This run uses the ASAP7 PDK with modified .lib files. The gates' delay, capacitance and power values were changed, so the results differ from those of the original ASAP7. The other PDK files (.lef, .gds, wire RC) are unchanged.

===== src/rtl/step_sched.sv =====
// Request scheduler for the shared lab counter: latches clear/load/auto/manual
// requests, grants one per cycle (clr > load > round-robin auto/manual) and applies it.
module step_sched #(
    parameter int WIDTH    = 8,
    parameter int TICK_DIV = 100_000_000
) (
    input  logic             clk100_i,
    input  logic             rstn_i,
    input  logic             manual_req_i,
    input  logic             clr_req_i,
    input  logic             load_req_i,
    input  logic [WIDTH-1:0] load_val_i,
    input  logic             auto_en_i,
    input  logic             dir_i,
    output logic [WIDTH-1:0] cnt_o,
    output logic [3:0]       grant_o,
    output logic             wrap_o,
    output logic             overrun_o,
    output logic             busy_o
);
    localparam int               DIV_W    = (TICK_DIV > 2) ? $clog2(TICK_DIV) : 1;
    localparam logic [DIV_W-1:0] DIV_LAST = DIV_W'(TICK_DIV - 1);
    localparam logic [WIDTH-1:0] CNT_MAX  = '1;

    logic [WIDTH-1:0] cnt_q, cnt_d, held_q, held_d;
    logic [DIV_W-1:0] div_q, div_d;
    logic [3:0]       grant_q, gnt;
    logic             wrap_q, wrap_d, ovr_q, ovr_d;
    logic             p_clr_q, p_clr_d, p_load_q, p_load_d;
    logic             p_auto_q, p_auto_d, p_man_q, p_man_d;
    logic             last_man_q, last_man_d;
    logic             step, tick;
    logic             keep_clr, keep_load, keep_auto, keep_man;

    // Fixed priority, round-robin only between the two step sources.
    always_comb begin
        gnt = 4'b0000;
        if (p_clr_q)                     gnt[3] = 1'b1;
        else if (p_load_q)               gnt[2] = 1'b1;
        else if (p_auto_q && p_man_q) begin
            if (last_man_q)              gnt[1] = 1'b1;
            else                         gnt[0] = 1'b1;
        end
        else if (p_auto_q)               gnt[1] = 1'b1;
        else if (p_man_q)                gnt[0] = 1'b1;
    end

    assign step = gnt[1] | gnt[0];
    assign tick = auto_en_i && (div_q == DIV_LAST);

    // A flag survives the edge only if it is neither granted nor flushed by clr.
    assign keep_clr  = p_clr_q  & ~gnt[3];
    assign keep_load = p_load_q & ~gnt[2] & ~gnt[3];
    assign keep_auto = p_auto_q & ~gnt[1] & ~gnt[3] & auto_en_i;
    assign keep_man  = p_man_q  & ~gnt[0] & ~gnt[3];

    always_comb begin
        cnt_d  = cnt_q;
        wrap_d = 1'b0;
        if (gnt[3]) begin
            cnt_d = '0;
        end else if (gnt[2]) begin
            cnt_d = held_q;
        end else if (step) begin
            cnt_d  = dir_i ? (cnt_q - 1'b1) : (cnt_q + 1'b1);
            wrap_d = dir_i ? (cnt_q == '0) : (cnt_q == CNT_MAX);
        end
    end

    always_comb begin
        p_clr_d    = keep_clr  | clr_req_i;
        p_load_d   = keep_load | load_req_i;
        p_auto_d   = keep_auto | tick;
        p_man_d    = keep_man  | manual_req_i;
        ovr_d      = (clr_req_i & keep_clr) | (load_req_i & keep_load)
                   | (tick & keep_auto)     | (manual_req_i & keep_man);
        held_d     = (load_req_i && !keep_load) ? load_val_i : held_q;
        last_man_d = step ? gnt[0] : last_man_q;
        if (!auto_en_i || gnt[3] || div_q == DIV_LAST) div_d = '0;
        else                                           div_d = div_q + 1'b1;
    end

    always_ff @(posedge clk100_i or negedge rstn_i) begin
        if (!rstn_i) begin
            cnt_q      <= '0;
            held_q     <= '0;
            div_q      <= '0;
            grant_q    <= 4'b0000;
            wrap_q     <= 1'b0;
            ovr_q      <= 1'b0;
            p_clr_q    <= 1'b0;
            p_load_q   <= 1'b0;
            p_auto_q   <= 1'b0;
            p_man_q    <= 1'b0;
            last_man_q <= 1'b0;
        end else begin
            cnt_q      <= cnt_d;
            held_q     <= held_d;
            div_q      <= div_d;
            grant_q    <= gnt;
            wrap_q     <= wrap_d;
            ovr_q      <= ovr_d;
            p_clr_q    <= p_clr_d;
            p_load_q   <= p_load_d;
            p_auto_q   <= p_auto_d;
            p_man_q    <= p_man_d;
            last_man_q <= last_man_d;
        end
    end

    assign cnt_o     = cnt_q;
    assign grant_o   = grant_q;
    assign wrap_o    = wrap_q;
    assign overrun_o = ovr_q;
    assign busy_o    = p_clr_q | p_load_q | p_auto_q | p_man_q;
endmodule

===== config.mk =====
export PLATFORM = asap7
export DESIGN_NAME = step_sched
export DESIGN_NICKNAME = d
export VERILOG_FILES = /design/src/rtl/step_sched.sv
export SDC_FILE = /design/constraint.sdc
export NUM_CORES = 1
export LEC_CHECK = 0
export ABC_CLOCK_PERIOD_IN_PS = 385
export BUFFER_PORTS_ARGS = -buffer_cell BUFx2_ASAP7_75t_R
export CAP_MARGIN = 40
export CORE_MARGIN = 1
export CORE_UTILIZATION = 45
export CORNER = TC
export DETAILED_ROUTE_END_ITERATION = 10
export MAX_ROUTING_LAYER = M5
export PLACE_DENSITY = 0.65
export SYNTH_ARGS = -nofsm -noshare
export SYNTH_HDL_FRONTEND = slang
export SYNTH_SLANG_ARGS = --single-unit
export TC_NLDM_LIB_FILES = /design/modified/asap7sc7p5t_AO_RVT_TT_nldm_211120.lib /design/modified/asap7sc7p5t_INVBUF_RVT_TT_nldm_220122.lib /design/modified/asap7sc7p5t_OA_RVT_TT_nldm_211120.lib /design/modified/asap7sc7p5t_SIMPLE_RVT_TT_nldm_211120.lib /design/modified/asap7sc7p5t_SEQ_RVT_TT_nldm_220123.lib

===== constraint.sdc =====
# times in ps, capacitances in fF
create_clock -name clk100_i -period 385 [get_ports clk100_i]
set_input_delay 38.5 -clock clk100_i [delete_from_list [all_inputs] [get_ports clk100_i]]
set_output_delay 38.5 -clock clk100_i [all_outputs]
set_load 0.5 [all_outputs]

===== asap7_excerpts/config.mk =====
# From asap7/config.mk (excerpt)
# A value set with ?= is a default, which the design's own settings replace.
export DONT_USE_CELLS          = *x1p*_ASAP7* *xp*_ASAP7*
export DONT_USE_CELLS          += SDF* ICG*
export IO_PLACER_H             ?= M4
export IO_PLACER_V             ?= M5
export PLACE_DENSITY ?= 0.60
export MIN_ROUTING_LAYER       ?= M2
export MIN_CLK_ROUTING_LAYER   ?= M4
export MAX_ROUTING_LAYER       ?= M7

===== asap7_excerpts/tech.lef =====
# From asap7/lef/asap7_tech_1x_201209.lef (excerpt)
LAYER M2
  TYPE ROUTING ;
  DIRECTION HORIZONTAL ;
  WIDTH 0.018 ;
  PITCH 0.045 0.036 ;
END M2
LAYER M3
  TYPE ROUTING ;
  DIRECTION VERTICAL ;
  PITCH 0.036 ;
  WIDTH 0.018 ;
END M3
LAYER M4
  TYPE ROUTING ;
  DIRECTION HORIZONTAL ;
  PITCH 0.048 ;
  WIDTH 0.024 ;
END M4
LAYER M5
  TYPE ROUTING ;
  DIRECTION VERTICAL ;
  PITCH 0.048 ;
  WIDTH 0.024 ;
END M5
LAYER M6
  TYPE ROUTING ;
  DIRECTION HORIZONTAL ;
  PITCH 0.064 ;
  WIDTH 0.032 ;
END M6
LAYER M7
  TYPE ROUTING ;
  DIRECTION VERTICAL ;
  PITCH 0.064 ;
  WIDTH 0.032 ;
  TYPE ROUTING ;
  DIRECTION VERTICAL ;
END M7
# From asap7/lef/asap7sc7p5t_28_R_1x_220121a.lef (excerpt)
SITE asap7sc7p5t
  CLASS CORE ;
  SIZE 0.054 BY 0.270 ;
END asap7sc7p5t

===== asap7_excerpts/setRC.tcl =====
# From asap7/setRC.tcl (excerpt)
# Resistance in kohm and capacitance in fF, per um of wire. Final timing uses extracted values instead.
set_layer_rc -layer M2 -resistance 4.62311E-02 -capacitance 1.84542E-01
set_layer_rc -layer M3 -resistance 3.63251E-02 -capacitance 1.53955E-01
set_layer_rc -layer M4 -resistance 2.03083E-02 -capacitance 1.89434E-01
set_layer_rc -layer M5 -resistance 1.93005E-02 -capacitance 1.71593E-01
set_layer_rc -layer M6 -resistance 1.18619E-02 -capacitance 1.76146E-01
set_layer_rc -layer M7 -resistance 1.25311E-02 -capacitance 1.47030E-01
set_wire_rc -signal -resistance 3.23151E-02 -capacitance 1.73323E-01
set_wire_rc -clock -resistance 5.13971E-02 -capacitance 1.44549E-01

===== asap7_excerpts/modified/cells.lib =====
/* Modified .lib (not the original ASAP7 values) */
/* An excerpt, not the whole library; the values are the modified ones that the flow read. Cells:
   for some kinds of gate, the type with the most instances after synthesis of the first run. Some
   cells of the worst setup path after layout of the first run are included. Some of that path's
   arcs have their delay table, with only the index points near the path's slews and loads. Of an
   arc's conditions, only those that set its delay on the path are kept. The other tables are
   samples, cut to their first index points. All files have the units and conditions of the first.
   Everything else is left out. */
/* /design/modified/asap7sc7p5t_AO_RVT_TT_nldm_211120.lib (modified) */
library (asap7sc7p5t_AO_RVT_TT_nldm_211120) {
  delay_model : table_lookup;
  capacitive_load_unit (1,ff);
  leakage_power_unit : "1pW";
  time_unit : "1ps";
  voltage_unit : "1V";
  nom_voltage : 0.7;
  lu_table_template (delay_template_7x7_x1) {
    variable_1 : input_net_transition;
    variable_2 : total_output_net_capacitance;
  }
  cell (AO21x1_ASAP7_75t_R) {
    area : 0.08748;
    leakage_power () {
      value : 245.093;
    }
    pin (Y) {
      direction : output;
      function : "(A1 * A2) + (B)";
      timing () {
        related_pin : "A1";
        timing_sense : positive_unate;
        timing_type : combinational;
        cell_rise (delay_template_7x7_x1) {
          index_1 ("5, 10, 20");
          index_2 ("0.72, 1.44");
          values ( \
            "12.1165, 14.4947", \
            "12.9216, 15.2986", \
            "14.4005, 16.78" \
          );
        }
      }
    }
    pin (A1) {
      direction : input;
      capacitance : 0.45594;
    }
    pin (A2) {
      direction : input;
      capacitance : 0.467416;
    }
    pin (B) {
      direction : input;
      capacitance : 0.468004;
    }
  }
}
/* /design/modified/asap7sc7p5t_INVBUF_RVT_TT_nldm_220122.lib (modified) */
library (asap7sc7p5t_INVBUF_RVT_TT_nldm_211120) {
  lu_table_template (delay_template_7x7_x1) {
    variable_1 : input_net_transition;
    variable_2 : total_output_net_capacitance;
  }
  cell (BUFx2_ASAP7_75t_R) {
    area : 0.0729;
    leakage_power () {
      value : 313.78;
    }
    pin (Y) {
      direction : output;
      function : "A";
      timing () {
        related_pin : "A";
        timing_sense : positive_unate;
        timing_type : combinational;
        cell_rise (delay_template_7x7_x1) {
          index_1 ("5, 10");
          index_2 ("1.44, 2.88, 5.76");
          values ( \
            "16.2821, 19.47, 25.2144", \
            "17.9913, 21.1121, 26.9619" \
          );
        }
      }
    }
    pin (A) {
      direction : input;
      capacitance : 0.470166;
    }
  }
  cell (INVx1_ASAP7_75t_R) {
    area : 0.04374;
    leakage_power () {
      value : 141.198;
    }
    pin (Y) {
      direction : output;
      function : "!A";
      timing () {
        related_pin : "A";
        timing_sense : negative_unate;
        timing_type : combinational;
        cell_rise (delay_template_7x7_x1) {
          index_1 ("5, 10");
          index_2 ("0.72, 1.44, 2.88");
          values ( \
            "8.91022, 12.6952, 20.0924", \
            "11.2222, 14.9845, 22.3336" \
          );
        }
      }
    }
    pin (A) {
      direction : input;
      capacitance : 0.644725;
    }
  }
}
/* /design/modified/asap7sc7p5t_OA_RVT_TT_nldm_211120.lib (modified) */
library (asap7sc7p5t_OA_RVT_TT_nldm_211120) {
  lu_table_template (delay_template_7x7_x1) {
    variable_1 : input_net_transition;
    variable_2 : total_output_net_capacitance;
  }
  cell (OA211x2_ASAP7_75t_R) {
    area : 0.11664;
    pin (Y) {
      direction : output;
      function : "(A1 * B * C) + (A2 * B * C)";
      timing () {
        related_pin : "C";
        timing_sense : positive_unate;
        timing_type : combinational;
        when : "(A1 * A2 * B)";
        cell_fall (delay_template_7x7_x1) {
          index_1 ("40, 80, 160");
          index_2 ("1.44, 2.88, 5.76");
          values ( \
            "52.2627, 56.5342, 63.3062", \
            "67.2959, 71.6369, 78.4209", \
            "90.8239, 95.6501, 103.105" \
          );
        }
      }
    }
    pin (A1) {
      direction : input;
      capacitance : 0.366069;
    }
    pin (A2) {
      direction : input;
      capacitance : 0.387681;
    }
    pin (B) {
      direction : input;
      capacitance : 0.295359;
    }
    pin (C) {
      direction : input;
      capacitance : 0.303341;
    }
  }
  cell (OAI21x1_ASAP7_75t_R) {
    area : 0.11664;
    leakage_power () {
      value : 281.571;
    }
    pin (Y) {
      direction : output;
      function : "(!A1 * !A2) + (!B)";
    }
    pin (A1) {
      direction : input;
      capacitance : 0.8343;
    }
    pin (A2) {
      direction : input;
      capacitance : 0.714373;
    }
    pin (B) {
      direction : input;
      capacitance : 0.938018;
    }
  }
}
/* /design/modified/asap7sc7p5t_SIMPLE_RVT_TT_nldm_211120.lib (modified) */
library (asap7sc7p5t_SIMPLE_RVT_TT_nldm_211120) {
  lu_table_template (delay_template_7x7_x1) {
    variable_1 : input_net_transition;
    variable_2 : total_output_net_capacitance;
  }
  power_lut_template (power_template_7x7_x1) {
    variable_1 : input_transition_time;
    variable_2 : total_output_net_capacitance;
  }
  cell (AND3x1_ASAP7_75t_R) {
    area : 0.08748;
    leakage_power () {
      value : 260.968;
    }
    pin (Y) {
      direction : output;
      function : "(A * B * C)";
      timing () {
        related_pin : "C";
        timing_sense : positive_unate;
        timing_type : combinational;
        cell_fall (delay_template_7x7_x1) {
          index_1 ("10, 20");
          index_2 ("5.76, 11.52, 23.04, 46.08");
          values ( \
            "24.9188, 38.5617, 65.8445, 120.352", \
            "27.4451, 41.1303, 68.4146, 122.896" \
          );
        }
      }
    }
    pin (A) {
      direction : input;
      capacitance : 0.460009;
    }
    pin (B) {
      direction : input;
      capacitance : 0.431352;
    }
    pin (C) {
      direction : input;
      capacitance : 0.430786;
    }
  }
  cell (FAx1_ASAP7_75t_R) {
    area : 0.20412;
    leakage_power () {
      value : 407.403;
    }
    pin (CON) {
      direction : output;
      function : "(!A * !B) + (!A * !CI) + (!B * !CI)";
      timing () {
        related_pin : "A";
        timing_sense : negative_unate;
        timing_type : combinational;
        cell_rise (delay_template_7x7_x1) {
          index_1 ("5, 10");
          index_2 ("0.72, 1.44");
          values ( \
            "17.0978, 22.1133", \
            "18.522, 23.5854" \
          );
        }
      }
    }
    pin (SN) {
      direction : output;
      function : "(A * B * !CI) + (A * !B * CI) + (!A * B * CI) + (!A * !B * !CI)";
    }
    pin (A) {
      direction : input;
      capacitance : 1.8635;
    }
    pin (B) {
      direction : input;
      capacitance : 2.03664;
    }
    pin (CI) {
      direction : input;
      capacitance : 1.52435;
    }
  }
  cell (NAND2x1_ASAP7_75t_R) {
    area : 0.08748;
    leakage_power () {
      value : 141.415;
    }
    pin (Y) {
      direction : output;
      function : "(!A) + (!B)";
      timing () {
        related_pin : "A";
        timing_sense : negative_unate;
        timing_type : combinational;
        cell_rise (delay_template_7x7_x1) {
          index_1 ("5, 10, 20");
          index_2 ("0.72, 1.44");
          values ( \
            "11.311, 14.542", \
            "13.1808, 16.5179", \
            "17.1683, 20.4424" \
          );
        }
      }
      internal_power () {
        related_pin : "B";
        rise_power (power_template_7x7_x1) {
          index_1 ("5, 10, 20");
          index_2 ("0.72, 1.44, 2.88");
          values ( \
            "0.263697, 0.274187, 0.282683", \
            "0.253323, 0.261542, 0.271048", \
            "0.243061, 0.249314, 0.258786" \
          );
        }
      }
    }
    pin (A) {
      direction : input;
      capacitance : 1.0595;
    }
    pin (B) {
      direction : input;
      capacitance : 1.05965;
    }
  }
  cell (NOR2x1_ASAP7_75t_R) {
    area : 0.08748;
    leakage_power () {
      value : 132.942;
    }
    pin (Y) {
      direction : output;
      function : "(!A * !B)";
      timing () {
        related_pin : "A";
        timing_sense : negative_unate;
        timing_type : combinational;
        cell_rise (delay_template_7x7_x1) {
          index_1 ("5, 10");
          index_2 ("0.72, 1.44");
          values ( \
            "8.64141, 11.2537", \
            "10.0414, 12.6743" \
          );
        }
      }
    }
    pin (A) {
      direction : input;
      capacitance : 0.791074;
    }
    pin (B) {
      direction : input;
      capacitance : 0.803572;
    }
  }
  cell (OR4x1_ASAP7_75t_R) {
    area : 0.10206;
    leakage_power () {
      value : 232.726;
    }
    pin (Y) {
      direction : output;
      function : "(A) + (B) + (C) + (D)";
      timing () {
        related_pin : "A";
        timing_sense : positive_unate;
        timing_type : combinational;
        cell_fall (delay_template_7x7_x1) {
          index_1 ("40, 80");
          index_2 ("1.44, 2.88, 5.76");
          values ( \
            "38.405, 44.0233, 53.5304", \
            "46.0139, 52.01, 61.7998" \
          );
        }
      }
      timing () {
        related_pin : "C";
        timing_sense : positive_unate;
        timing_type : combinational;
        cell_fall (delay_template_7x7_x1) {
          index_1 ("10, 20, 40");
          index_2 ("0.72, 1.44");
          values ( \
            "31.839, 35.3398", \
            "33.5776, 37.0915", \
            "36.8957, 40.3983" \
          );
        }
      }
      internal_power () {
        related_pin : "D";
        rise_power (power_template_7x7_x1) {
          index_1 ("5, 10");
          index_2 ("0.72, 1.44, 2.88");
          values ( \
            "0.101967, 0.106162, 0.109816", \
            "0.0987076, 0.102703, 0.106537" \
          );
        }
      }
    }
    pin (A) {
      direction : input;
      capacitance : 0.673678;
    }
    pin (B) {
      direction : input;
      capacitance : 0.623596;
    }
    pin (C) {
      direction : input;
      capacitance : 0.618988;
    }
    pin (D) {
      direction : input;
      capacitance : 0.640972;
    }
  }
  cell (OR5x1_ASAP7_75t_R) {
    area : 0.11664;
    pin (Y) {
      direction : output;
      function : "(A) + (B) + (C) + (D) + (E)";
      timing () {
        related_pin : "E";
        timing_sense : positive_unate;
        timing_type : combinational;
        cell_fall (delay_template_7x7_x1) {
          index_1 ("10, 20, 40");
          index_2 ("1.44, 2.88");
          values ( \
            "43.9039, 50.1697", \
            "45.5292, 51.7899", \
            "48.3193, 54.5711" \
          );
        }
      }
    }
    pin (A) {
      direction : input;
      capacitance : 0.583827;
    }
    pin (B) {
      direction : input;
      capacitance : 0.530724;
    }
    pin (C) {
      direction : input;
      capacitance : 0.528847;
    }
    pin (D) {
      direction : input;
      capacitance : 0.529559;
    }
    pin (E) {
      direction : input;
      capacitance : 0.571717;
    }
  }
  cell (TIEHIx1_ASAP7_75t_R) {
    area : 0.04374;
    leakage_power () {
      value : 1.42924;
    }
    pin (H) {
      direction : output;
      function : "1";
    }
  }
  cell (XOR2x2_ASAP7_75t_R) {
    area : 0.16038;
    leakage_power () {
      value : 406.801;
    }
    pin (Y) {
      direction : output;
      function : "(A * !B) + (!A * B)";
      timing () {
        related_pin : "A";
        timing_sense : positive_unate;
        timing_type : combinational;
        when : "!B";
        cell_rise (delay_template_7x7_x1) {
          index_1 ("5, 10");
          index_2 ("1.44, 2.88");
          values ( \
            "15.6782, 18.3371", \
            "16.4992, 19.1563" \
          );
        }
      }
    }
    pin (A) {
      direction : input;
      capacitance : 1.05896;
    }
    pin (B) {
      direction : input;
      capacitance : 1.11784;
    }
  }
}
/* /design/modified/asap7sc7p5t_SEQ_RVT_TT_nldm_220123.lib (modified) */
library (asap7sc7p5t_SEQ_RVT_TT_nldm_220123) {
  lu_table_template (delay_template_7x7) {
    variable_1 : input_net_transition;
    variable_2 : total_output_net_capacitance;
  }
  power_lut_template (passive_power_template_7x1) {
    variable_1 : input_transition_time;
  }
  cell (DFFASRHQNx1_ASAP7_75t_R) {
    area : 0.37908;
    leakage_power () {
      value : 461.688;
    }
    pin (QN) {
      direction : output;
      function : "IQN";
      timing () {
        related_pin : "CLK";
        timing_sense : non_unate;
        timing_type : rising_edge;
        cell_fall (delay_template_7x7) {
          index_1 ("10, 20, 40");
          index_2 ("2.88, 5.76, 11.52");
          values ( \
            "71.0138, 84.8457, 107.114", \
            "74.4754, 88.3098, 110.58", \
            "80.3131, 94.1517, 116.437" \
          );
        }
      }
    }
    pin (CLK) {
      direction : input;
      capacitance : 0.356432;
      internal_power () {
        when : "(!D * !RESETN * !SETN * !QN)";
        rise_power (passive_power_template_7x1) {
          index_1 ("5, 10");
          values ( \
            "0.325757, 0.322212" \
          );
        }
      }
    }
    pin (D) {
      direction : input;
      capacitance : 0.432493;
    }
    pin (RESETN) {
      direction : input;
      capacitance : 0.569638;
    }
    pin (SETN) {
      direction : input;
      capacitance : 0.831176;
    }
    ff (IQN,IQNN) {
      clear : "!SETN";
      clocked_on : "CLK";
      next_state : "!D";
      preset : "!RESETN";
    }
  }
}

The following results are with the modified .lib, not the original.
==> The excerpt's cells in the synthesized netlist of the first run <==
{ "synth_cell_usage": {"columns": ["cell", "count", "area_um2"], "rows": [
  ["DFFASRHQNx1", 54, 20.470],
  ["INVx1", 31, 1.356],
  ["NAND2x1", 20, 1.750],
  ["BUFx2", 19, 1.385],
  ["AND3x1", 18, 1.575],
  ["OR4x1", 16, 1.633],
  ["AO21x1", 16, 1.400],
  ["OAI21x1", 13, 1.516],
  ["NOR2x1", 11, 0.962],
  ["OA211x2", 9, 1.050],
  ["XOR2x2", 7, 1.123],
  ["OR5x1", 4, 0.467],
  ["FAx1", 1, 0.204],
  ["TIEHIx1", 1, 0.044],
  ["other types (14)", 73, 7.684],
  ["total", 293, 42.617]
]} }

==> Worst setup path after layout of the first run, arc by arc <==
With extracted wires. A load is pins plus wire; the timer also models wire resistance, so a delay can differ from the table's value at that load.
{ "layout_path_start": {"kind": "reg-to-reg", "launch_clk_at_ps": 50.4} }
{ "layout_path_arcs": {"columns": ["cell", "pins", "edge_in_out", "input_wire_delay_ps", "input_slew_ps", "fanout", "output_load_fF", "cell_delay_ps", "out_arrival_ps"], "rows": [
  ["DFFASRHQNx1", "CLK->QN", "rise->fall", 0.0, 36.3, 5, 4.27, 85.8, 136.2],
  ["OR4x1", "A->Y", "fall->fall", 0.3, 50.6, 5, 3.54, 48.1, 184.6],
  ["OR4x1", "C->Y", "fall->fall", 0.4, 30.1, 1, 0.68, 35.1, 220.1],
  ["OR5x1", "E->Y", "fall->fall", 0.1, 11.8, 2, 1.51, 44.5, 264.7],
  ["AND3x1", "C->Y", "fall->fall", 0.1, 19.1, 26, 14.33, 45.6, 310.4],
  ["OA211x2", "C->Y", "fall->fall", 4.7, 79.9, 1, 0.53, 64.5, 379.6]
]} }
{ "layout_capture": {"t_arrival_ps": 379.7, "t_required_ps": 434.1, "slack_ps": 54.5} }

The following results are with the modified .lib, not the original.
==> results of run 1 <==
## final cells by class
class                           count  area share, %
Sequential cell                    54           42.1
Multi-Input combinational cell    183           38.4
Timing Repair Buffer               43           6.47
Tie cell                           54           4.86
Tap cell                           70           4.20
Inverter                           31           2.79
Clock buffer                        6          0.899
Clock inverter                      2          0.270
## synthesized netlist by cell type
master and instances:
OA21x2 10, AO32x1 3, NAND2x1 20, BUFx3 1, OA211x2 9, BUFx2 19, DFFASRHQNx1 54, AND2x2 15
AO221x1 1, OR4x1 16, OAI22x1 1, FAx1 1, AND3x1 18, XOR2x2 7, AO21x1 16, NOR2x1 11
OR3x1 13, BUFx6f 4, OR2x2 8, OR5x1 4, TIEHIx1 1, NAND3x1 1, XNOR2x2 6, OAI21x1 13
AO22x1 1, INVx1 31, AND4x1 7, AOI21x1 2
## stage by stage
step	std cells	power (mW)	hold WS (ps)
4_1_cts	443	0.283	2.51
5_1_grt	443	0.291	1.57
3_3_place_gp	422	0.214	42.6
3_5_place_dp	422	0.214	43.0
6_report	443	0.281	4.11
2_1_floorplan	346	0.202	16.7
## critical path, cell delays in order (launching register included)
cell	delay [ps]
DFFASRHQNx1	86
OR4x1	48
OR4x1	35
OR5x1	44
AND3x1	46
OA211x2	65
## power by group through the flow
stage | combinational, mW | clock (mW) | sequential, mW
after floorplan | 0.0563 | 0 | 0.146
after global placement | 0.0622 | 0 | 0.151
after detailed placement | 0.0624 | 0 | 0.152
after CTS | 0.0655 | 0.0711 | 0.147
after global routing | 0.0688 | 0.0745 | 0.147
final | 0.0655 | 0.0688 | 0.147
## sequential cells by signal (all words and copies together) (netlist names)
signal,flops
div_q,27
cnt_o,8
held_q,8
grant_o,4
last_man_q,1
overrun_o,1
p_auto_q,1
p_clr_q,1
p_load_q,1
p_man_q,1
wrap_o,1
## layout by cell type (no fill, tap or decap)
cell | Yosys | routed
DFFASRHQNx1 | 54 | 54
TIEHIx1 | 1 | 54
BUFx2 | 19 | 48
INVx1 | 31 | 31
NAND2x1 | 20 | 20
AND3x1 | 18 | 18
OR4x1 | 16 | 16
AO21x1 | 16 | 16
AND2x2 | 15 | 15
OR3x1 | 13 | 13
OAI21x1 | 13 | 13
NOR2x1 | 11 | 11
OA21x2 | 10 | 10
OA211x2 | 9 | 9
OR2x2 | 8 | 8
XOR2x2 | 7 | 7
AND4x1 | 7 | 7
XNOR2x2 | 6 | 6
OR5x1 | 4 | 4
AO32x1 | 3 | 3
AOI21x1 | 2 | 2
AO22x1 | 1 | 1
OAI22x1 | 1 | 1
AO221x1 | 1 | 1
NAND3x1 | 1 | 1
FAx1 | 1 | 1
INVx2 | 0 | 1
INVx3 | 0 | 1
BUFx3 | 1 | 1
## how the worst min path moves through the flow
stage | from | to | slack [ps] | cells after the start
after floorplan | rstn_i | cnt_o[0] | 17 | 0
after global placement | clr_req_i | p_clr_q | 43 | 1
after detailed placement | clr_req_i | p_clr_q | 43 | 1
after CTS | load_val_i[1] | held_q[1] | 3 | 3
after global routing | load_val_i[3] | held_q[3] | 2 | 3
final | load_val_i[1] | held_q[1] | 4 | 3
## per-layer routing
metal	wire, um	track usage, %
M2	285	16.0
M3	349	12.8
M4	52	1.68
M5	16	1.61
M6	0	-
M7	0	-
## kinds of logic (layout without fill, tap and decap cells)
family / Yosys count / count (layout) / share of synthesized area [%]
compound gates: 56 / 56 / 14.1
xor+xnor: 13 / 13 / 4.89
fa+ha+maj: 1 / 1 / 0.479
buf+inv: 55 / 82 / 8.01
flops: 54 / 54 / 48.0
other cells: 1 / 54 / 0.103
simple gates: 113 / 113 / 24.4
## timing repair
item,4_1_cts,5_1_grt
hold endpoints to repair,13,0
hold buffers,13,0
setup buffers,0,0
==> flow_summary.yaml, run 1 <==
flow_run:
  max_cap_viol_count: 0
sta:
  worst_slew_pin_slew_ps: 185
  finalSetupViolCount: 0
  min_period_over_period_pct: 85.9
  slew_violations: 0
  finalHoldViolCount: 0
  finalSetupTns_ps: 0
  maxSlewHeadroom_pct: 42.3
  clock_skew_ps: 5.58
  rsz0062_at_grt: "no"
  fin_ws_ps: 54.5
  fmax_mhz: 3030
  final.min_clock_period_ps: 331
clocking:
  ctsHtreeMaxLevel: 2
  cts.clk_slew.worst_paths_ps: 40
  cts_root_buf: "BUFx2"
  cts.path.max_buffers: 2
  insertion_delay_ps: 53
  numClockSinks: 54
  cts_tree: "done"
  cts_resized: 0
  cts_made_buffers: 5
synthesis:
  ys_ff_latch: 54
  syn_inst: 293
  syn_area_sq_um: 42.6
  yosysWarnings: 1
  syn_area_per_cell_sq_um: 0.145
  ys_types: 28
  yosysTopAreaCellShare_pct: 48.0
  synth_area_leader_cell: "DFFASRHQNx1"
  ys_seq_area_share_pct: 48.0
  ys_top_cells_by_area: "DFFASRHQNx1, NAND2x1, OR4x1"
critical_path:
  r2r_cells: 5
  critical_path_class: "reg2reg"
  r2r_end: "div_q[24]"
  worstSetupEndpointType: "flip-flop"
  r2r_slack_ps: 54
  critical_path.startpoint_type: "flip-flop"
  critical_path_arrival_ps: 380
  required_ps: 434
  worstPathMaxFanout: 26
  r2r_start: "div_q[21]"
  cp-endpoint: "div_q[24]"
  critPathLaunch: "div_q[21]"
final_layout:
  multi_input_area_sq_um: 18.7
  fill_cells: 504
  finalNetCount: 388
  area.sequential_sq_um: 20.5
  fin_util_pct: 53.2
  area.growth.synth_to_final_pct: 14.1
  diodes: 0
  layout-drive-gt1-share_pct: 28.4
  fin_area_sq_um: 48.6
placed_design:
  placed_area_sq_um: 47.1
  place_ws_ps: 62.4
  gp_congestion: 0.579
  dpl.hpwl_um: 500
  io_buffers: 29
route:
  first_pass_iters: 3
  detail_route.iter0.violations: 96
  wl_per_cell_um: 1.59
  via_count: 2808
  detail-route-antenna-nets: 0
  routed_wl_um: 703
  avgViaCountPerCell: 6.34
  drc: 0
power:
  ir_drop_uv: 1970
  sw_frac_of_total_pct: 27.9
  p_sw_uw: 78.6
  pwr-share-seq_pct: 52.3
  p_leak_nw: 62.3
  p_int_uw: 203
  powerDensity_nw_per_um2: 5780
  pwr-share-comb_pct: 23.3
  clkPwrFrac_pct: 24.5
floorplanning:
  num_rows: 35
  coreArea_sq_um: 91.3
  start_util_pct: 46.7
  io_pins: 30
  die_h_um: 11.7
  die_area_sq_um: 138
  fp.dieW_um: 11.7
global_routing:
  grt_use_total_pct: 8.55
  grt_overflow: 0
  grt_pass1_wl_mm: 1.21
  grt_pass1_vias: 2682
  grt_max_degree: 55
worst_hold_path:
  hp-class: "in2reg"
status:
  status: "complete, no violations"
Power figures use the tool's default switching activity.
==> run 2: changes to the inputs <==
--- a/config.mk
+++ b/config.mk
@@ -8,9 +8,11 @@
 export ABC_CLOCK_PERIOD_IN_PS = 385
 export BUFFER_PORTS_ARGS = -buffer_cell BUFx2_ASAP7_75t_R
 export CAP_MARGIN = 40
+export CORE_ASPECT_RATIO = 0.9
 export CORE_MARGIN = 1
 export CORE_UTILIZATION = 45
 export CORNER = TC
+export CTS_CLUSTER_SIZE = 24
 export DETAILED_ROUTE_END_ITERATION = 10
 export MAX_ROUTING_LAYER = M5
 export PLACE_DENSITY = 0.65
The following results are with the modified .lib, not the original.
==> run 2 against run 1 <==
  * Hold slack better by 1.3 ps
  * First-iteration DRC count is 20% lower
  * Fmax is 3.9% higher
  * Final cell count is 0.68% lower
  * Power is 9.3% higher
  * Sequential share of layout area is 0.19 points lower
  * Critical path depth stayed put
  * Routed wire length is 0.71% higher
  * Worst setup slack better by 12 ps
  * Sequential power hardly changed
  * Clock power is 37% higher
  * Utilization is 0.48 points higher
  * Critical path type unchanged
  * Critical endpoint is now div_q[22]
  * Largest cell class unchanged
==> flow_summary.yaml, run 2 (same netlist as run 1, synthesis figures left out) <==
sta:
  fmax_mhz: 3140
  worst_slew_pin_slew_ps: 183
  slew_violations: 0
  finalSetupTns_ps: 0
  min_period_over_period_pct: 82.7
  final.min_clock_period_ps: 318
  rsz0062_at_grt: "no"
  maxSlewHeadroom_pct: 42.9
  finalSetupViolCount: 0
  finalHoldViolCount: 0
  clock_skew_ps: 6.21
critical_path:
  worstPathMaxFanout: 11
  r2r_end: "div_q[22]"
  worstSetupEndpointType: "flip-flop"
  critical_path_arrival_ps: 353
  critical_path_class: "reg2reg"
  slowest_delay_ps: 83
  crit_slowest_cell: "DFFASRHQNx1"
  required_ps: 420
  r2r_start: "div_q[0]"
  critPathMostFrequentCell: "OR4x1"
  r2r_slack_ps: 67
  cp_cell_sequence: "OR4x1 -> OR4x1 -> OR3x1 -> OAI21x1 -> OA211x2"
  r2r_cells: 5
  critical_path.startpoint_type: "flip-flop"
clocking:
  numClockSinks: 54
  cts.clk_slew.worst_paths_ps: 39
  cts.path.max_buffers: 2
  cts_made_buffers: 5
  cts_tree: "done"
  postCtsSetupRepairBufs: 0
  cts_root_buf: "BUFx2"
  insertion_delay_ps: 52
  ctsHoldBuffers: 13
  ctsHtreeMaxLevel: 2
  cts_resized: 0
placed_design:
  gp_congestion: 0.590
  dpl.hpwl_um: 510
  io_buffers: 29
  dp.cells: 419
floorplanning:
  num_rows: 33
  io_pins: 30
  coreArea_sq_um: 90.9
  die_area_sq_um: 138
  start_util_pct: 46.9
  fp.dieW_um: 12.3
  die_h_um: 11.2
worst_hold_path:
  hold_path_depth: 3
  hold_end: "held_q[1]"
  hp-class: "in2reg"
  hp-start: "load_val_i[1]"
route:
  wl_per_cell_um: 1.61
  via_count: 2808
  first_pass_iters: 4
  routed_wl_um: 708
  detail-route-antenna-nets: 0
  avgViaCountPerCell: 6.38
  drc: 0
  detail_route.iter0.violations: 77
global_routing:
  grt_pass1_vias: 2536
  grt_pass1_wl_mm: 1.19
  grt_max_degree: 55
  grt_overflow: 0
  grt_use_total_pct: 8.51
final_layout:
  largest_register: "div_q"
  fin_cells: 440
  finalNetCount: 389
  diodes: 0
  area.growth.synth_to_final_pct: 14.6
  fin_util_pct: 53.7
  layout_common_cells: "DFFASRHQNx1, TIEHIx1, BUFx2"
  largest_register_ffs: 27
  layout-drive-gt1-share_pct: 28.6
power:
  ir_drop_uv: 2420
  powerDensity_nw_per_um2: 6290
  p_leak_nw: 63.5
flow_run:
  max_cap_viol_count: 0
status:
  status: "complete, no violations"
run 2: cell count changes in the layout (fill, tap and decap cells not counted), sizes merged:
cell	before	now
INV	33	31
BUF	49	52
run 2: worst max-delay path by stage:
stage | start | end | slack (ps) | cells after the start
final | div_q[0] | div_q[22] | 67 | 5
after global routing | div_q[0] | div_q[22] | 57 | 5
after CTS | div_q[0] | div_q[22] | 67 | 5
after detailed placement | div_q[0] | div_q[22] | 72 | 5
after global placement | div_q[0] | div_q[22] | 77 | 5
after floorplan | div_q[0] | div_q[24] | 84 | 8
run 2: per-stage QoR:
| step | hold slack [ps] | setup WS, ps | total power, mW | cell area (sq um) |
|---|---|---|---|---|
| floorplan | 16.7 | 83.6 | 0.202 | 44.9 |
| global placement | 42.7 | 77.4 | 0.214 | 47.1 |
| detailed placement | 42.6 | 72.0 | 0.214 | 47.1 |
| CTS | 3.35 | 66.6 | 0.309 | 48.9 |
| global route | 1.56 | 57.5 | 0.317 | 48.9 |
| finish | 5.37 | 66.8 | 0.307 | 48.9 |
run 2: routing by layer:
metal  share of wire [%]  wire length [um]  GRT usage (%)  up-vias
M1                     -                 -              -     1091
M2                    42               294           16.3     1558
M3                    47               335           12.4      141
M4                   8.5                60           1.89       18
M5                   2.4                17           1.44        0
M6                     0                 0              -        0
M7                     0                 0              -        -
run 2: report_power, final:
group	switching [mW]	leakage (nW)	internal [mW]	total (mW)
Sequential	0.00956	13.3	0.137	0.147
Clock	0.0426	2.20	0.0520	0.0946
Combinational	0.0257	48.0	0.0403	0.0661
Total	0.0779	63.5	0.229	0.307
run 2: critical path, delay by kind of cell (launching register included):
| family | cells | cell delay, ps |
|---|---|---|
| AND/OR/NAND/NOR | 3 | 168 |
| flip-flops | 1 | 83 |
| AO/OA/AOI/OAI | 2 | 50 |
run 2: area by class of cell:
cell class / count / area [sq um]
Clock buffer: 8 / 0.816
Fill cell: 476 / 42.1
Inverter: 31 / 1.36
Multi-Input combinational cell: 183 / 18.7
Sequential cell: 54 / 20.5
Tap cell: 66 / 1.92
Tie cell: 54 / 2.36
Timing Repair Buffer: 44 / 3.24
==> run 3: changes to the inputs <==
--- a/config.mk
+++ b/config.mk
@@ -5,7 +5,8 @@
 export SDC_FILE = /design/constraint.sdc
 export NUM_CORES = 1
 export LEC_CHECK = 0
-export ABC_CLOCK_PERIOD_IN_PS = 385
+export ABC_AREA = 1
+export ABC_CLOCK_PERIOD_IN_PS = 280
 export BUFFER_PORTS_ARGS = -buffer_cell BUFx2_ASAP7_75t_R
 export CAP_MARGIN = 40
 export CORE_ASPECT_RATIO = 0.9
@@ -15,7 +16,7 @@
 export CTS_CLUSTER_SIZE = 24
 export DETAILED_ROUTE_END_ITERATION = 10
 export MAX_ROUTING_LAYER = M5
-export PLACE_DENSITY = 0.65
+export PLACE_DENSITY = 0.67
 export SYNTH_ARGS = -nofsm -noshare
 export SYNTH_HDL_FRONTEND = slang
 export SYNTH_SLANG_ARGS = --single-unit
==> constraint.sdc (replaced) <==
# times in ps, capacitances in fF
create_clock -name clk100_i -period 280 [get_ports clk100_i]
set_input_delay 28 -clock clk100_i [delete_from_list [all_inputs] [get_ports clk100_i]]
set_output_delay 28 -clock clk100_i [all_outputs]
set_load 0.5 [all_outputs]
The following results are with the modified .lib, not the original.
==> run 3 against run 2 <==
  * Power up 54%
  * Die area up 9.1%
  * Via count up 13%
  * Area after synthesis up 11%
  * Hold slack worse by 2.8 ps
  * Sequential power up 41%
  * Register-to-register slack worse by 36 ps
  * Routed wire length up 16%
  * Clock power up 26%
  * Critical path depth unchanged
  * Final cell count up 21%
  * Clock skew down 1.1 ps
  * Highest routed layer unchanged
==> flow_summary.yaml, run 3 <==
status:
  status: "complete, no violations"
synthesis:
  yosysMostFrequentCell: "INVx1"
  synth_area_leader_cell: "DFFASRHQNx1"
  ys_async_sr_fraction_pct: 100
  ys.flop_type: "DFFASRHQNx1"
  yosysTopAreaCellShare_pct: 43.3
  syn_area_sq_um: 47.3
  syn_area_per_cell_sq_um: 0.134
  ys_ff_latch: 54
  synth.top_cells.by_count: "INVx1, DFFASRHQNx1, AND3x1"
  ys_top_cells_by_area: "DFFASRHQNx1, AND3x1, AO21x1"
  yosysWarnings: 1
  ys_types: 33
  ys_seq_area_share_pct: 43.3
  syn_inst: 354
critical_path:
  critPathLaunch: "p_load_q"
  worstSetupEndpointType: "output pin"
  r2r_start: "div_q[0]"
  r2r_slack_ps: 30
  worstPathMaxFanout: 6
  r2r_end: "div_q[5]"
  critical_path.startpoint_type: "flip-flop"
  critical_path_class: "reg2out"
  required_ps: 252
  critical_path_arrival_ps: 239
  r2r_cells: 7
sta:
  min_period_over_period_pct: 95.3
  fmax_mhz: 3750
  rsz0062_at_grt: "no"
  finalSetupViolCount: 0
  finalHoldViolCount: 0
  final.min_clock_period_ps: 267
  clock_skew_ps: 5.06
  maxSlewHeadroom_pct: 43.2
  slew_violations: 0
  finalSetupTns_ps: 0
  worst_slew_pin_slew_ps: 182
  whs_ps: 2.60
final_layout:
  fill_cells: 555
  fin_area_sq_um: 55.7
  area.growth.synth_to_final_pct: 17.7
  finalNetCount: 476
  layout_common_cells: "INVx1, DFFASRHQNx1, TIEHIx1, BUFx2, AND3x1"
  layout_commonest_cell: "INVx1"
  diodes: 0
  layout-drive-gt1-share_pct: 27.3
  largest_register: "div_q"
  largest_register_ffs: 27
power:
  ir_drop_uv: 3580
  clkPwrFrac_pct: 25.2
  p_leak_nw: 77.1
  pwr-share-seq_pct: 44.0
  pwr-share-comb_pct: 30.8
  p_sw_uw: 138
  p_int_uw: 335
  sw_frac_of_total_pct: 29.1
  powerDensity_nw_per_um2: 8500
floorplanning:
  io_pins: 30
  num_rows: 35
  fp.dieW_um: 12.8
  coreArea_sq_um: 102
  die_h_um: 11.7
  start_util_pct: 46.6
  die_area_sq_um: 150
clocking:
  cts_tree: "done"
  numClockSinks: 54
  cts_made_buffers: 5
  cts.path.max_buffers: 2
  cts_root_buf: "BUFx4"
  cts.clk_slew.worst_paths_ps: 30
  insertion_delay_ps: 56
  ctsHtreeMaxLevel: 2
worst_hold_path:
  hp-class: "in2async"
global_routing:
  grt_pass1_vias: 3043
  grt_use_total_pct: 9.05
  grt_pass1_wl_mm: 1.38
  grt_overflow: 0
  grt_max_degree: 55
route:
  detail_route.iter0.violations: 67
  avgViaCountPerCell: 5.98
  detail-route-antenna-nets: 0
  routed_wl_um: 821
  first_pass_iters: 3
  wl_per_cell_um: 1.55
  via_count: 3175
  drc: 0
placed_design:
  gp_congestion: 0.595
  io_buffers: 29
  placed_area_sq_um: 52.9
  dpl.hpwl_um: 622
flow_run:
  max_cap_viol_count: 0
==> run 3: layout make-up <==
| class | instances | area (sq um) | area share, % |
|---|---|---|---|
| tie cells | 54 | 2.36 | 4.24 |
| inverters | 63 | 2.83 | 5.08 |
| clock buffers | 5 | 0.510 | 0.916 |
| flip-flops and latches | 54 | 20.5 | 36.8 |
| well taps | 70 | 2.04 | 3.67 |
| multi-input cells | 222 | 22.7 | 40.7 |
| repair buffers | 60 | 4.58 | 8.22 |
| clock inverters | 3 | 0.233 | 0.419 |
==> run 3: per-layer routing <==
layer	wire, um	up-vias	track usage, %
M1	-	1282	-
M2	363	1722	17.8
M3	371	155	13.2
M4	69	16	1.81
M5	17	0	1.08
M6	0	0	-
M7	0	-	-
==> run 3: power groups by stage <==
stage / combinational, mW / clock (mW) / sequential, mW
detailed placement: 0.136 / 0 / 0.215
finish: 0.146 / 0.119 / 0.208
global placement: 0.136 / 0 / 0.214
global route: 0.154 / 0.127 / 0.209
floorplan: 0.119 / 0 / 0.208
CTS: 0.145 / 0.121 / 0.208
==> run 3: cells by family after synthesis <==
| group | after synthesis | share of synthesized area, % |
|---|---|---|
| other | 1 | 0.0925 |
| flip-flops | 54 | 43.3 |
| XOR/XNOR | 20 | 6.87 |
| adder cells (fa/ha/maj) | 1 | 0.432 |
| buffers and inverters | 77 | 8.72 |
| AO/OA/AOI/OAI | 67 | 15.0 |
| AND/OR/NAND/NOR | 134 | 25.6 |
==> run 3: timing repair <==
| action | in CTS | in global routing |
|---|---|---|
| gates resized for setup | 0 | 0 |
| hold endpoints to repair | 13 | 1 |
| endpoints found under the setup margin | 1 | 1 |
| setup buffers | 1 | 1 |
| gates cloned | 0 | 0 |
| hold buffers | 24 | 1 |
==> run 3: worst max path at each step <==
stage / endpoint / slack, ps / depth (start not counted)
2_1_floorplan: cnt_o[6] / 35 / 8
3_3_place_gp: cnt_o[7] / 37 / 7
3_5_place_dp: cnt_o[7] / 34 / 7
4_1_cts: busy_o / 2 / 4
5_1_grt: busy_o / 5 / 5
6_report: busy_o / 13 / 5
==> run 3: metrics by stage <==
stage          power (mW)  std cells  worst slack (ps)  util, %
2_1_floorplan       0.327        407              35.2        -
3_3_place_gp        0.350        496              36.8     52.1
3_5_place_dp        0.351        496              34.2     52.1
4_1_cts             0.475        529              2.08     54.6
5_1_grt             0.490        531              5.19     54.8
6_report            0.473        531              13.2     54.8
==> run 3: worst max-delay path: stages (launching register included) <==
cell and delay (ps):
DFFASRHQNx1 64, BUFx6f 22, NAND2x2 11, BUFx3 24
OR3x1 36, BUFx2 24
